File: src/rtl/display_scan.sv
// Scan driver for a 4-digit common-anode hex display: walks the digits of a
// frame-latched 16-bit value, one slot every CLK_DIV clocks, with registered outputs.
module display_scan #(
  parameter int CLK_DIV = 100000
) (
  input  logic        clk,
  input  logic        rst,
  input  logic [15:0] value,
  input  logic [3:0]  dp_pos,
  input  logic        blank_lz,
  input  logic        en,
  output logic [3:0]  nibble,
  output logic [3:0]  digit_n,
  output logic        dp_n,
  output logic        blank
);

  localparam int CW = (CLK_DIV > 1) ? $clog2(CLK_DIV) : 1;
  localparam logic [CW-1:0] LAST = CW'(CLK_DIV - 1);

  logic [CW-1:0] cnt;
  logic          tick;
  logic          load;
  logic [1:0]    idx;
  logic [1:0]    idx_nx;
  logic [15:0]   shd;
  logic [15:0]   shd_nx;
  logic [3:0]    dp_shd;
  logic [3:0]    dp_nx;
  logic          lz;
  logic          lit;
  logic [3:0]    nib_nx;
  logic [3:0]    dig_nx;
  logic          dpn_nx;

  // Outputs are computed from the state the next edge will hold, so a slot
  // change and its new outputs land on the same edge, while en and blank_lz
  // still take effect within one clock.
  always_comb begin
    tick   = (cnt == LAST);
    load   = tick && (idx == 2'd3);
    idx_nx = tick ? idx + 2'd1 : idx;
    shd_nx = load ? value : shd;
    dp_nx  = load ? dp_pos : dp_shd;

    lz = 1'b0;
    case (idx_nx)
      2'd1:    lz = (shd_nx[15:4]  == 12'd0);
      2'd2:    lz = (shd_nx[15:8]  == 8'd0);
      2'd3:    lz = (shd_nx[15:12] == 4'd0);
      default: lz = 1'b0;
    endcase
    lz  = lz & blank_lz;
    lit = en & ~lz;

    nib_nx = shd_nx[{idx_nx, 2'b00} +: 4];
    dig_nx = lit ? ~(4'b0001 << idx_nx) : 4'b1111;
    dpn_nx = lit ? ~dp_nx[idx_nx] : 1'b1;
  end

  always_ff @(posedge clk) begin
    if (rst) begin
      cnt     <= '0;
      idx     <= 2'd0;
      shd     <= 16'd0;
      dp_shd  <= 4'd0;
      nibble  <= 4'd0;
      digit_n <= 4'b1110;
      dp_n    <= 1'b1;
      blank   <= 1'b0;
    end else begin
      cnt     <= tick ? '0 : cnt + CW'(1);
      idx     <= idx_nx;
      shd     <= shd_nx;
      dp_shd  <= dp_nx;
      nibble  <= nib_nx;
      digit_n <= dig_nx;
      dp_n    <= dpn_nx;
      blank   <= ~lit;
    end
  end

endmodule
File: config.mk
export PLATFORM = ihp-sg13g2
export DESIGN_NAME = display_scan
export DESIGN_NICKNAME = d
export VERILOG_FILES = /design/src/rtl/display_scan.sv
export SDC_FILE = /design/constraint.sdc
export NUM_CORES = 1
export LEC_CHECK = 0
export BUFFER_PORTS_ARGS = -buffer_cell sg13g2_buf_4
export CAP_MARGIN = 20
export CORE_UTILIZATION = 53
export CTS_CLUSTER_DIAMETER = 150
export DETAILED_ROUTE_END_ITERATION = 7
export PLACE_DENSITY = 0.89
export SETUP_SLACK_MARGIN = 0.02
export SLEW_MARGIN = 30
export SYNTH_ARGS = -nofsm -noshare
export SYNTH_HDL_FRONTEND = slang
export SYNTH_SLANG_ARGS = --single-unit
File: constraint.sdc
create_clock -name clk -period 1.3 [get_ports clk]
set_input_delay 0.065 -clock clk [delete_from_list [all_inputs] [get_ports clk]]
set_output_delay 0.065 -clock clk [all_outputs]
set_load 0.03 [all_outputs]
Word level (Yosys, flattened, before mapping)
Index checks and enable logic that the tools add are counted.

Register bits: 49. Input bits: 24.

Add/subtract/negate cells: 2. Magnitude comparators: 1. Equality and inequality tests: 5. Shift-type cells: 2. Muxes and demuxes: 7. Bitwise gates (word level): 6. Reduce and logical (&&, ||, !) cells: 6.

Operator list (count): $add 17x1->17 const B (1); $eq 17x17->1 const B (1); $mux 16 (1); $shiftx 16x5->4 (1); $logic_not 12->1 (1); $logic_not 8->1 (1); $eq 2x2->1 const B (3); $logic_not 4->1 (1); $mux 4 (1); $not 4->4 (1); $reduce_or 2->1 (2); $shl 1x2->4 const A (1); $lt 2x3->1 const B (1); $not 1->1 (3); $pmux 1 s3 (1); $add 2x1->2 const B (1); $and 1x1->1 (2); $bmux 1 s2 (1); $eq 2x1->1 const B (1); $mux 1 (2); $mux 2 (1); $logic_and 1x1->1 (1).

Depth between registers and ports, before layout
Gate-level depths: netlist of run 1.

Depth in word-level cells: 10. Mapped depth: 10. Gate-level depth less buffers: 6.

Worst setup path after synthesis of run 1
OpenSTA, ideal clock, no wires.

Kind: flip-flop to flip-flop. Start point: register cnt[1]. End point: register shd[10]. Library setup time: 0.128 ns. Arrival: 1.199 ns. Path slack: -0.027 ns. Stages on the path, launching flop included: 11. Path buffers: 4. Period minus slack after synthesis: 1.327 ns. Cells stage by stage: dfrbpq_1 > and4_2 > and2_2 > buf_8 > and3_1 > buf_8 > buf_16 > and2_2 > buf_8 > nand2_2 > a21oi_2.

Cells in the longest elaborated chain, start to end: 3.

Ends and longest elaborated chain: start: declaration (line 21) `logic [CW-1:0] cnt;`; start signal: assignment (line 72) `cnt <= tick ? '0 : cnt + CW'(1);`; $eq 17x17->1 (line 40) `tick = (cnt == LAST);`; $logic_and 1x1->1 (line 41) `load = tick && (idx == 2'd3);`; $mux 16 (line 43) `shd_nx = load ? value : shd;`; end signal: assignment (line 74) `shd <= shd_nx;`; end: declaration (line 26) `logic [15:0] shd;`.

Every way passes these cells. A chain may end at the register's enable or synchronous reset.

Worst setup path after layout of run 1
Start point: register cnt[0]. End point: register digit_n[2].

Cells in the longest elaborated chain, start to end: 10. Elaborated cells between the ends (all ways): 18. Those cells by class: 4 x eq/ne; 1 x shift; 3 x mux; 5 x bitwise; 5 x reduce/logical.

Ends and longest elaborated chain: $eq 17x17->1 * (line 40); $logic_and 1x1->1 (line 41); $mux 16 (line 43); $logic_not 12->1, or another cell as far along (line 48) `2'd1: lz = (shd_nx[15:4] == 12'd0);`; $pmux 1 s3 (line 47) `case (idx_nx)`; $and 1x1->1 (line 53) `lz = lz & blank_lz;`; $not 1->1 (line 54) `lit = en & ~lz;`; $and 1x1->1 (line 54); $not 1->1 (no line); $reduce_or 2->1 (no line); end signal: assignment (line 77) `digit_n <= dig_nx;`; end: declaration (line 13) `output logic [3:0] digit_n,`.

Mark *: on every way between the ends. The rest lies on a longest branch, timed or not.

==> key figures, run 1 <==
Outcome
  • Status: complete, but fails checks
  • Failing checks: setup timing

Cells and area
  • Register area: 2420 µm²
  • N_diodes: 0
  • Post-route core utilization: 74.5%
  • FILL cells: roughly 350
  • Area taken by multi-input logic gates: about 2300 µm²
  • Area Growth Syn to Fin: 36.9%
  • Share of cells above drive strength 1: 31.9%
  • Nets: 442
  • Post-route cell area: roughly 6800 µm²

Timing
  • Final hold slack: about 0.024 ns
  • Relative slew slack: ~91%
  • Max Slew Vio Count: 0
  • RSZ-0062 raised after global routing: true
  • Final worst-path cycle share: 109%
  • Setup WS post-layout: -0.121 ns
  • FMAX: a little over 700 MHz
  • Hold Fails Final Rpt: 0
  • Number of setup violations in the final report: 29
  • Min Tclk post-route: 1.42 ns
  • Max-fanout violation count: 0
  • Least-Margin Pin Slew: between 0.2 and 0.25 ns
  • Fin Clk Skew: ~0.006 ns

Route
  • DRC marker count from the first detailed-route iteration: 224
  • Antenna viol nets, final: 0
  • Routed WL per cell: 24.0 µm
  • DRT Wirelength: 10100 µm
  • DRC viols: 0
  • Pre-Repair DR Iteration Count: 4
  • Vias after detailed routing: approximately 2400
  • Vias per inst: approximately 5.6

Synthesis
  • Avg Inst Size Synth: ~19 µm²
  • Mux cell area share after synthesis: between 7 and 8%
  • Post-Syn Area: just under 5000 µm²
  • Mapped Cells: between 200 and 300
  • Ys flop type: dfrbpq_1
  • Area contributors post-synth: dfrbpq_1, a21oi_2, mux4_1, nand2_1, nand2_2
  • Synth Register Bits: between 40 and 50
  • Syn. warnings: 1
  • Compound-cell area share of the yosys netlist: between 8 and 9%
  • Post-synthesis simple-gate area fraction: 24.3%
  • Post-synth top area share: 48.6%
  • Synth unique cells: 39
  • Area leader, netlist: dfrbpq_1
  • Main combinational cell family by area after synthesis: simple AND/OR/NAND/NOR gates
  • Post-synth top cells: dfrbpq_1, nand2_1, nor2_1
  • Post-synthesis xor/xnor area fraction: between 5 and 6%
  • Seq/Total Area, Yosys: roughly half
  • Most frequent cell after synthesis: dfrbpq_1

Placement
  • Placed wire-length estimate: 6500 µm
  • RD Place Congestion: 0.491
  • Area post-placement: approximately 5900 µm²
  • Setup WS pre-CTS: -0.0544 ns
  • Buffers on Ports: 33

Die
  • Chip height: between 100 and 150 µm
  • Initial core utilization: between 50% and 60%
  • Core Area: around 9000 µm²
  • Die area: approximately 17000 µm²
  • Row cnt: 25
  • N_taps: 0
  • Die Span X: approximately 130 µm
  • Ports: 34

Worst setup path
  • Worst-path cell chain: and4_2 -> and2_2 -> buf_2 -> buf_8 -> nand4_1 -> nand4_1 -> o21ai_1 -> buf_2 -> a21o_1
  • Worst reg-to-reg path cell count: 9
  • WP data required: ~1.4 ns
  • Critical Path Source: cnt[0]$_SDFF_PP0_
  • Worst stage delay on the critical path: ~0.21 ns
  • R2r endpoint: digit_n[2]$_SDFF_PP1_
  • Critical Path Sink Type: register
  • Startpoint Class: register
  • CP max stage cell: and4_2
  • Worst path bufs/invs: 3
  • Critical path depth: 9
  • Cell family with most CP delay: simple AND/OR/NAND/NOR gates
  • CP arrival: around 1.5 ns
  • Reg-to-reg setup timing slack: -0.12 ns
  • Crit Path Max Fanout: 5
  • Critical path type: reg -> reg
  • Crit path capture: digit_n[2]$_SDFF_PP1_
  • RR Startpoint: cnt[0]$_SDFF_PP0_

Clock tree
  • Clock sink total: slightly below 50
  • Num CTS Buffers: 9
  • CTS max path bufs: 2
  • Clock Latency Late Sink: 0.23 ns
  • CTS Root Cell: buf_4
  • H-tree depth: 3
  • Worst-path clk slew: around 0.050 ns
  • CTS tree: built

Global route
  • Total GRT Usage: under 10%
  • Largest net degree at the start of global routing: 9
  • First-pass GRT wire length: between 10000 and 15000 µm
  • Initial antenna violation count: 0
  • Vias in the first global route: approximately 2300
  • Grt total ovfl: 0

Run
  • Max_cap viols: 0

Power and ir drop
  • Power per cell area: approximately 410 nW/µm²
  • Leak pwr: 0.201 µW
  • Final Power: ~2800 µW
  • Max IR drop VDD: 6.52 mV

Hold path
  • Type of the most critical hold path: in -> reg
  • Hold Crit Start: value[2]
## sequential cells by signal (all words and copies together), names as in the netlist
signal and cells:
dp_n 1, idx 2, digit_n 4, shd 16, blank 1, dp_shd 4, nibble 4, cnt 17
## cell type report
type	instances	area share [%]
Tie cell	49	5.26
Clock inverter	7	0.564
Timing Repair Buffer	111	21.6
Inverter	4	0.349
Clock buffer	9	1.93
Sequential cell	49	35.8
Multi-Input combinational cell	194	34.6
## worst min path at each step
stage | slack [ns] | cells after the start | endpoint
after floorplan | 0.14 | 1 | digit_n[0]$_SDFF_PP0_
after global placement | 0.22 | 2 | blank$_SDFF_PP0_
after detailed placement | 0.22 | 2 | digit_n[0]$_SDFF_PP0_
after CTS | 0.003 | 3 | shd[10]$_SDFF_PP0_
after global routing | 0.002 | 3 | shd[2]$_SDFF_PP0_
final | 0.02 | 3 | shd[2]$_SDFF_PP0_
## worst reg2reg max path: stages (launching register included)
cell	delay, ns
dfrbpq_2	0.19
and4_2	0.21
and2_2	0.12
buf_2	0.09
buf_8	0.07
nand4_1	0.19
nand4_1	0.13
o21ai_1	0.10
buf_2	0.10
a21o_1	0.10
## routing by layer
metal | GRT usage, % | wire [µm] | vias up
Metal1 | - | - | 1203
Metal2 | 21.3 | 5610 | 1060
Metal3 | 10.3 | 3640 | 106
Metal4 | 0 | 837 | 6
Metal5 | 0 | 58 | -
## where the power goes
part | total [µW] | internal (µW) | switching (µW)
clock | 602 | 271 | 331
combinational | 155 | 84.7 | 69.8
sequential | 2030 | 2030 | 2.78
total | 2790 | 2380 | 404
## kinds of logic after synthesis
logic type,Yosys count
muxes,14
buffers and inverters,20
AOI/OAI and AO/OA,32
DFF,49
xor gates and xnor gates,18
other,1
and+or+nand+nor,130
## metrics by stage
step / cells / setup TNS, ns
4_1_cts: 409 / -0.702
3_5_place_dp: 370 / -0.781
6_report: 423 / -1.74
3_3_place_gp: 370 / 0
5_1_grt: 423 / -4.78
2_1_floorplan: 312 / -0.0261
## cell usage in the layout (no fill, tap or decap), types with 7 or more instances in the layout
cell type      netlist  routed
nand2_2             20      22
nor2_2               1       7
dfrbpq_2             0       9
dlygate4sd3_1        0      20
nand2b_1             8       8
tiehi                1      49
nor2_1              23      17
buf_8                5       7
buf_1                7      39
or2_1                8       8
dfrbpq_1            49      40
inv_1                3      10
nand2_1             33      31
xnor2_1             12      12
mux4_1               7       7
mux2_1               7       7
buf_4                0      46
a21oi_2             20      22
## what timing repair did
item / CTS / global route
resized for setup: 7 / 28
endpoints found under the hold margin: 17 / 3
endpoints found under the setup margin: 28 / 32
setup buffers: 6 / 11
pin swaps: 11 / 16
gates cloned: 0 / 0
hold buffers: 17 / 3
Note: power is estimated with default switching activity, not from simulation.
==> run 2, diff against run 1 <==
- CORE_MARGIN: default -> 24
==> run 2 against run 1 <==
The run still ends with setup timing unresolved; worst setup slack lost 0.19 ns; clock skew up 0.0063 ns; cell count rose by 2.1%; clock-buffer cell count unchanged; die area increased by 21%; sequential power hardly changed; global-route usage shrank 1.1 points; largest power group unchanged; critical path type unchanged; design area is 2.2% higher; clock power rose by 4.8%; maximum frequency down 12%; total power rose by 1.4%.
==> key figures, run 2 (synthesis gave the netlist of run 1 again) <==
Worst setup path
  • WP data required: 1.42 ns (about the same)
  • RR Startpoint: cnt[3]$_SDFF_PP0_ (was cnt[0]$_SDFF_PP0_)
  • Critical path type: reg -> reg (unchanged)
  • Startpoint Class: register (unchanged)
  • Crit Path Max Fanout: 4 (was 5)
  • R2r endpoint: digit_n[1]$_SDFF_PP1_ (was digit_n[2]$_SDFF_PP1_)
  • CP arrival: 1.74 ns (was 1.54 ns)
  • Reg-to-reg setup timing slack: -0.32 ns (was -0.12 ns)
  • Critical Path Sink Type: register (unchanged)
  • Worst reg-to-reg path cell count: 7 (was 9)

Route
  • Pre-Repair DR Iteration Count: 4 (unchanged)
  • DRC viols: 0 (unchanged)
  • DRC marker count from the first detailed-route iteration: 295 (was 224)
  • Vias per inst: 5.79 (was 5.61)
  • Antenna viol nets, final: 0 (unchanged)
  • Routed WL per cell: 26.8 µm (was 24.0 µm)
  • DRT Wirelength: 11600 µm (was 10100 µm)
  • Vias after detailed routing: 2503 (was 2375)

Cells and area
  • N_diodes: 0 (unchanged)
  • Max FFs per register: 17 (unchanged)
  • Share of cells above drive strength 1: 33.1% (was 31.9%)
  • Cell Count, Final, Fillers Out: 432 (was 423)
  • Commonest non-fill, non-tap cell in the layout: tiehi (unchanged)
  • Area taken by multi-input logic gates: 2360 µm² (was 2340 µm²)
  • Area Growth Syn to Fin: 39.9% (was 36.9%)
  • Biggest regs: cnt (17), shd (16) (unchanged)
  • Register area: 2400 µm² (was 2420 µm²)
  • FILL cells: 306 (was 352)
  • Most frequent cells in the layout: tiehi, dfrbpq_1, buf_4 (was tiehi, buf_4, dfrbpq_1)
  • Post-route cell area: 6900 µm² (was 6760 µm²)
  • Nets: 451 (was 442)
  • Biggest register: cnt (unchanged)

Hold path
  • Hold Crit Endpoint: shd[3]$_SDFF_PP0_ (was shd[2]$_SDFF_PP0_)
  • Type of the most critical hold path: in -> reg (unchanged)
  • WHS Path Cells: 3 (unchanged)
  • Hold Crit Start: value[3] (was value[2])

Run
  • Max_cap viols: 0 (unchanged)

Die
  • Die Span X: 144 µm (was 131 µm)
  • Chip height: 144 µm (was 131 µm)
  • Ports: 34 (unchanged)
  • Initial core utilization: 56.4% (was 54.4%)
  • Die area: 20900 µm² (was 17300 µm²)
  • N_taps: 0 (unchanged)
  • Core Area: 8750 µm² (was 9070 µm²)
  • Row cnt: 24 (was 25)

Clock tree
  • CTS max path bufs: 2 (unchanged)
  • Clock Latency Late Sink: 0.24 ns (was 0.23 ns)
  • CTS Root Cell: buf_4 (unchanged)
  • Num CTS Buffers: 9 (unchanged)
  • CTS tree: built (unchanged)
  • Worst-path clk slew: 0.06 ns (was 0.05 ns)
  • H-tree depth: 3 (unchanged)
  • Clock sink total: 49 (unchanged)

Global route
  • Initial antenna violation count: 0 (unchanged)
  • Total GRT Usage: 6.48% (was 7.55%)
  • Largest net degree at the start of global routing: 9 (unchanged)
  • Vias in the first global route: 2388 (was 2339)
  • First-pass GRT wire length: 15400 µm (was 14600 µm)
  • Grt total ovfl: 0 (unchanged)

Timing
  • Hold Fails Final Rpt: 0 (unchanged)
  • Fin Clk Skew: 0.0123 ns (was 0.00602 ns)
  • Number of setup violations in the final report: 43 (was 29)
  • Least-Margin Pin Slew: 0.318 ns (was 0.236 ns)
  • Relative slew slack: 87.3% (was 90.6%)
  • Final worst-path cycle share: 124% (was 109%)
  • Min Tclk post-route: 1.62 ns (was 1.42 ns)
  • Setup WS post-layout: -0.316 ns (was -0.121 ns)
  • Max Slew Vio Count: 0 (unchanged)
  • Max-fanout violation count: 0 (unchanged)
  • FMAX: 619 MHz (was 704 MHz)
  • RSZ-0062 raised after global routing: true (unchanged)

Placement
  • RD Place Congestion: 0.496 (was 0.491)
  • Placed cells: 375 (was 370)
  • Area post-placement: 5930 µm² (about the same)
  • Placed wire-length estimate: 6950 µm (was 6500 µm)
  • Buffers on Ports: 33 (unchanged)

Power and ir drop
  • Leak pwr: 0.180 µW (was 0.201 µW)
  • Max IR drop VDD: 4.48 mV (was 6.52 mV)
  • Power per cell area: 409 nW/µm² (was 412 nW/µm²)

Outcome
  • Failing checks: setup timing (unchanged)
  • Status: complete, but fails checks (unchanged)
## run 2: cell count changes in the layout (fill, tap and decap cells not counted)
| cell | before | now |
|---|---|---|
| nor2b_1 | 3 | 2 |
| nand2_1 | 31 | 30 |
| nor2b_2 | 1 | 2 |
| nand2_2 | 22 | 23 |
| buf_2 | 6 | 11 |
| dfrbpq_1 | 40 | 48 |
| dfrbpq_2 | 9 | 1 |
| nor2_1 | 17 | 12 |
| buf_4 | 46 | 44 |
| buf_16 | 2 | 1 |
| nor2_2 | 7 | 12 |
| buf_8 | 7 | 14 |
## run 2: timing repair
action                                 4_1_cts  5_1_grt
resized for setup                           11       37
endpoints found under the hold margin       17        3
setup buffers                                3       19
hold buffers                                17        3
setup endpoints to repair                   30       43
pin swaps                                   10       25
## run 2: final cells by class
type,instances,area share (%)
Tie cell,49,5.15
Sequential cell,49,34.8
Clock buffer,9,1.89
Clock inverter,7,0.552
Multi-Input combinational cell,194,34.2
Inverter,4,0.342
Timing Repair Buffer,120,23.1
## run 2: worst max-delay path by stage
stage	from	end	slack, ns
6_report	cnt[3]$_SDFF_PP0_	digit_n[1]$_SDFF_PP1_	-0.32
5_1_grt	cnt[12]$_SDFF_PP0_	digit_n[1]$_SDFF_PP1_	-0.41
4_1_cts	cnt[1]$_SDFF_PP0_	digit_n[1]$_SDFF_PP1_	-0.07
3_5_place_dp	cnt[0]$_SDFF_PP0_	digit_n[1]$_SDFF_PP1_	-0.08
3_3_place_gp	cnt[0]$_SDFF_PP0_	nibble[3]$_SDFF_PP0_	-0.02
2_1_floorplan	cnt[0]$_SDFF_PP0_	nibble[3]$_SDFF_PP0_	-0.01
## run 2: worst max-delay path, stage by stage, from the launching register on
cell	delay [ns]
dfrbpq_1	0.19
and4_2	0.21
nand4_1	0.19
buf_1	0.12
o21ai_1	0.13
nand4_1	0.23
o21ai_1	0.28
or3_1	0.14
## run 2: report_power, final
group          internal [µW]  total [µW]  switching [µW]
sequential              2020        2030            2.62
clock                    272         631             359
combinational           90.9         169            77.8
## run 2: layer usage
metal	routed length, µm	track usage [%]
Metal2	6200	17.5
Metal4	968	0.237
Metal3	4380	9.18
Metal5	32	0
## run 2: stage by stage
stage          util [%]  setup TNS, ns  hold slack, ns  total power (µW)  setup WS, ns
2_1_floorplan         -        -0.0261           0.140              2100       -0.0118
3_5_place_dp       67.8         -0.669           0.238              2160       -0.0804
4_1_cts            74.0         -0.837         0.00113              2790       -0.0656
5_1_grt            78.9          -7.74          0.0330              2900        -0.408
6_report           78.9          -4.84          0.0352              2830        -0.316
3_3_place_gp       67.8        -0.0710           0.229              2160       -0.0172
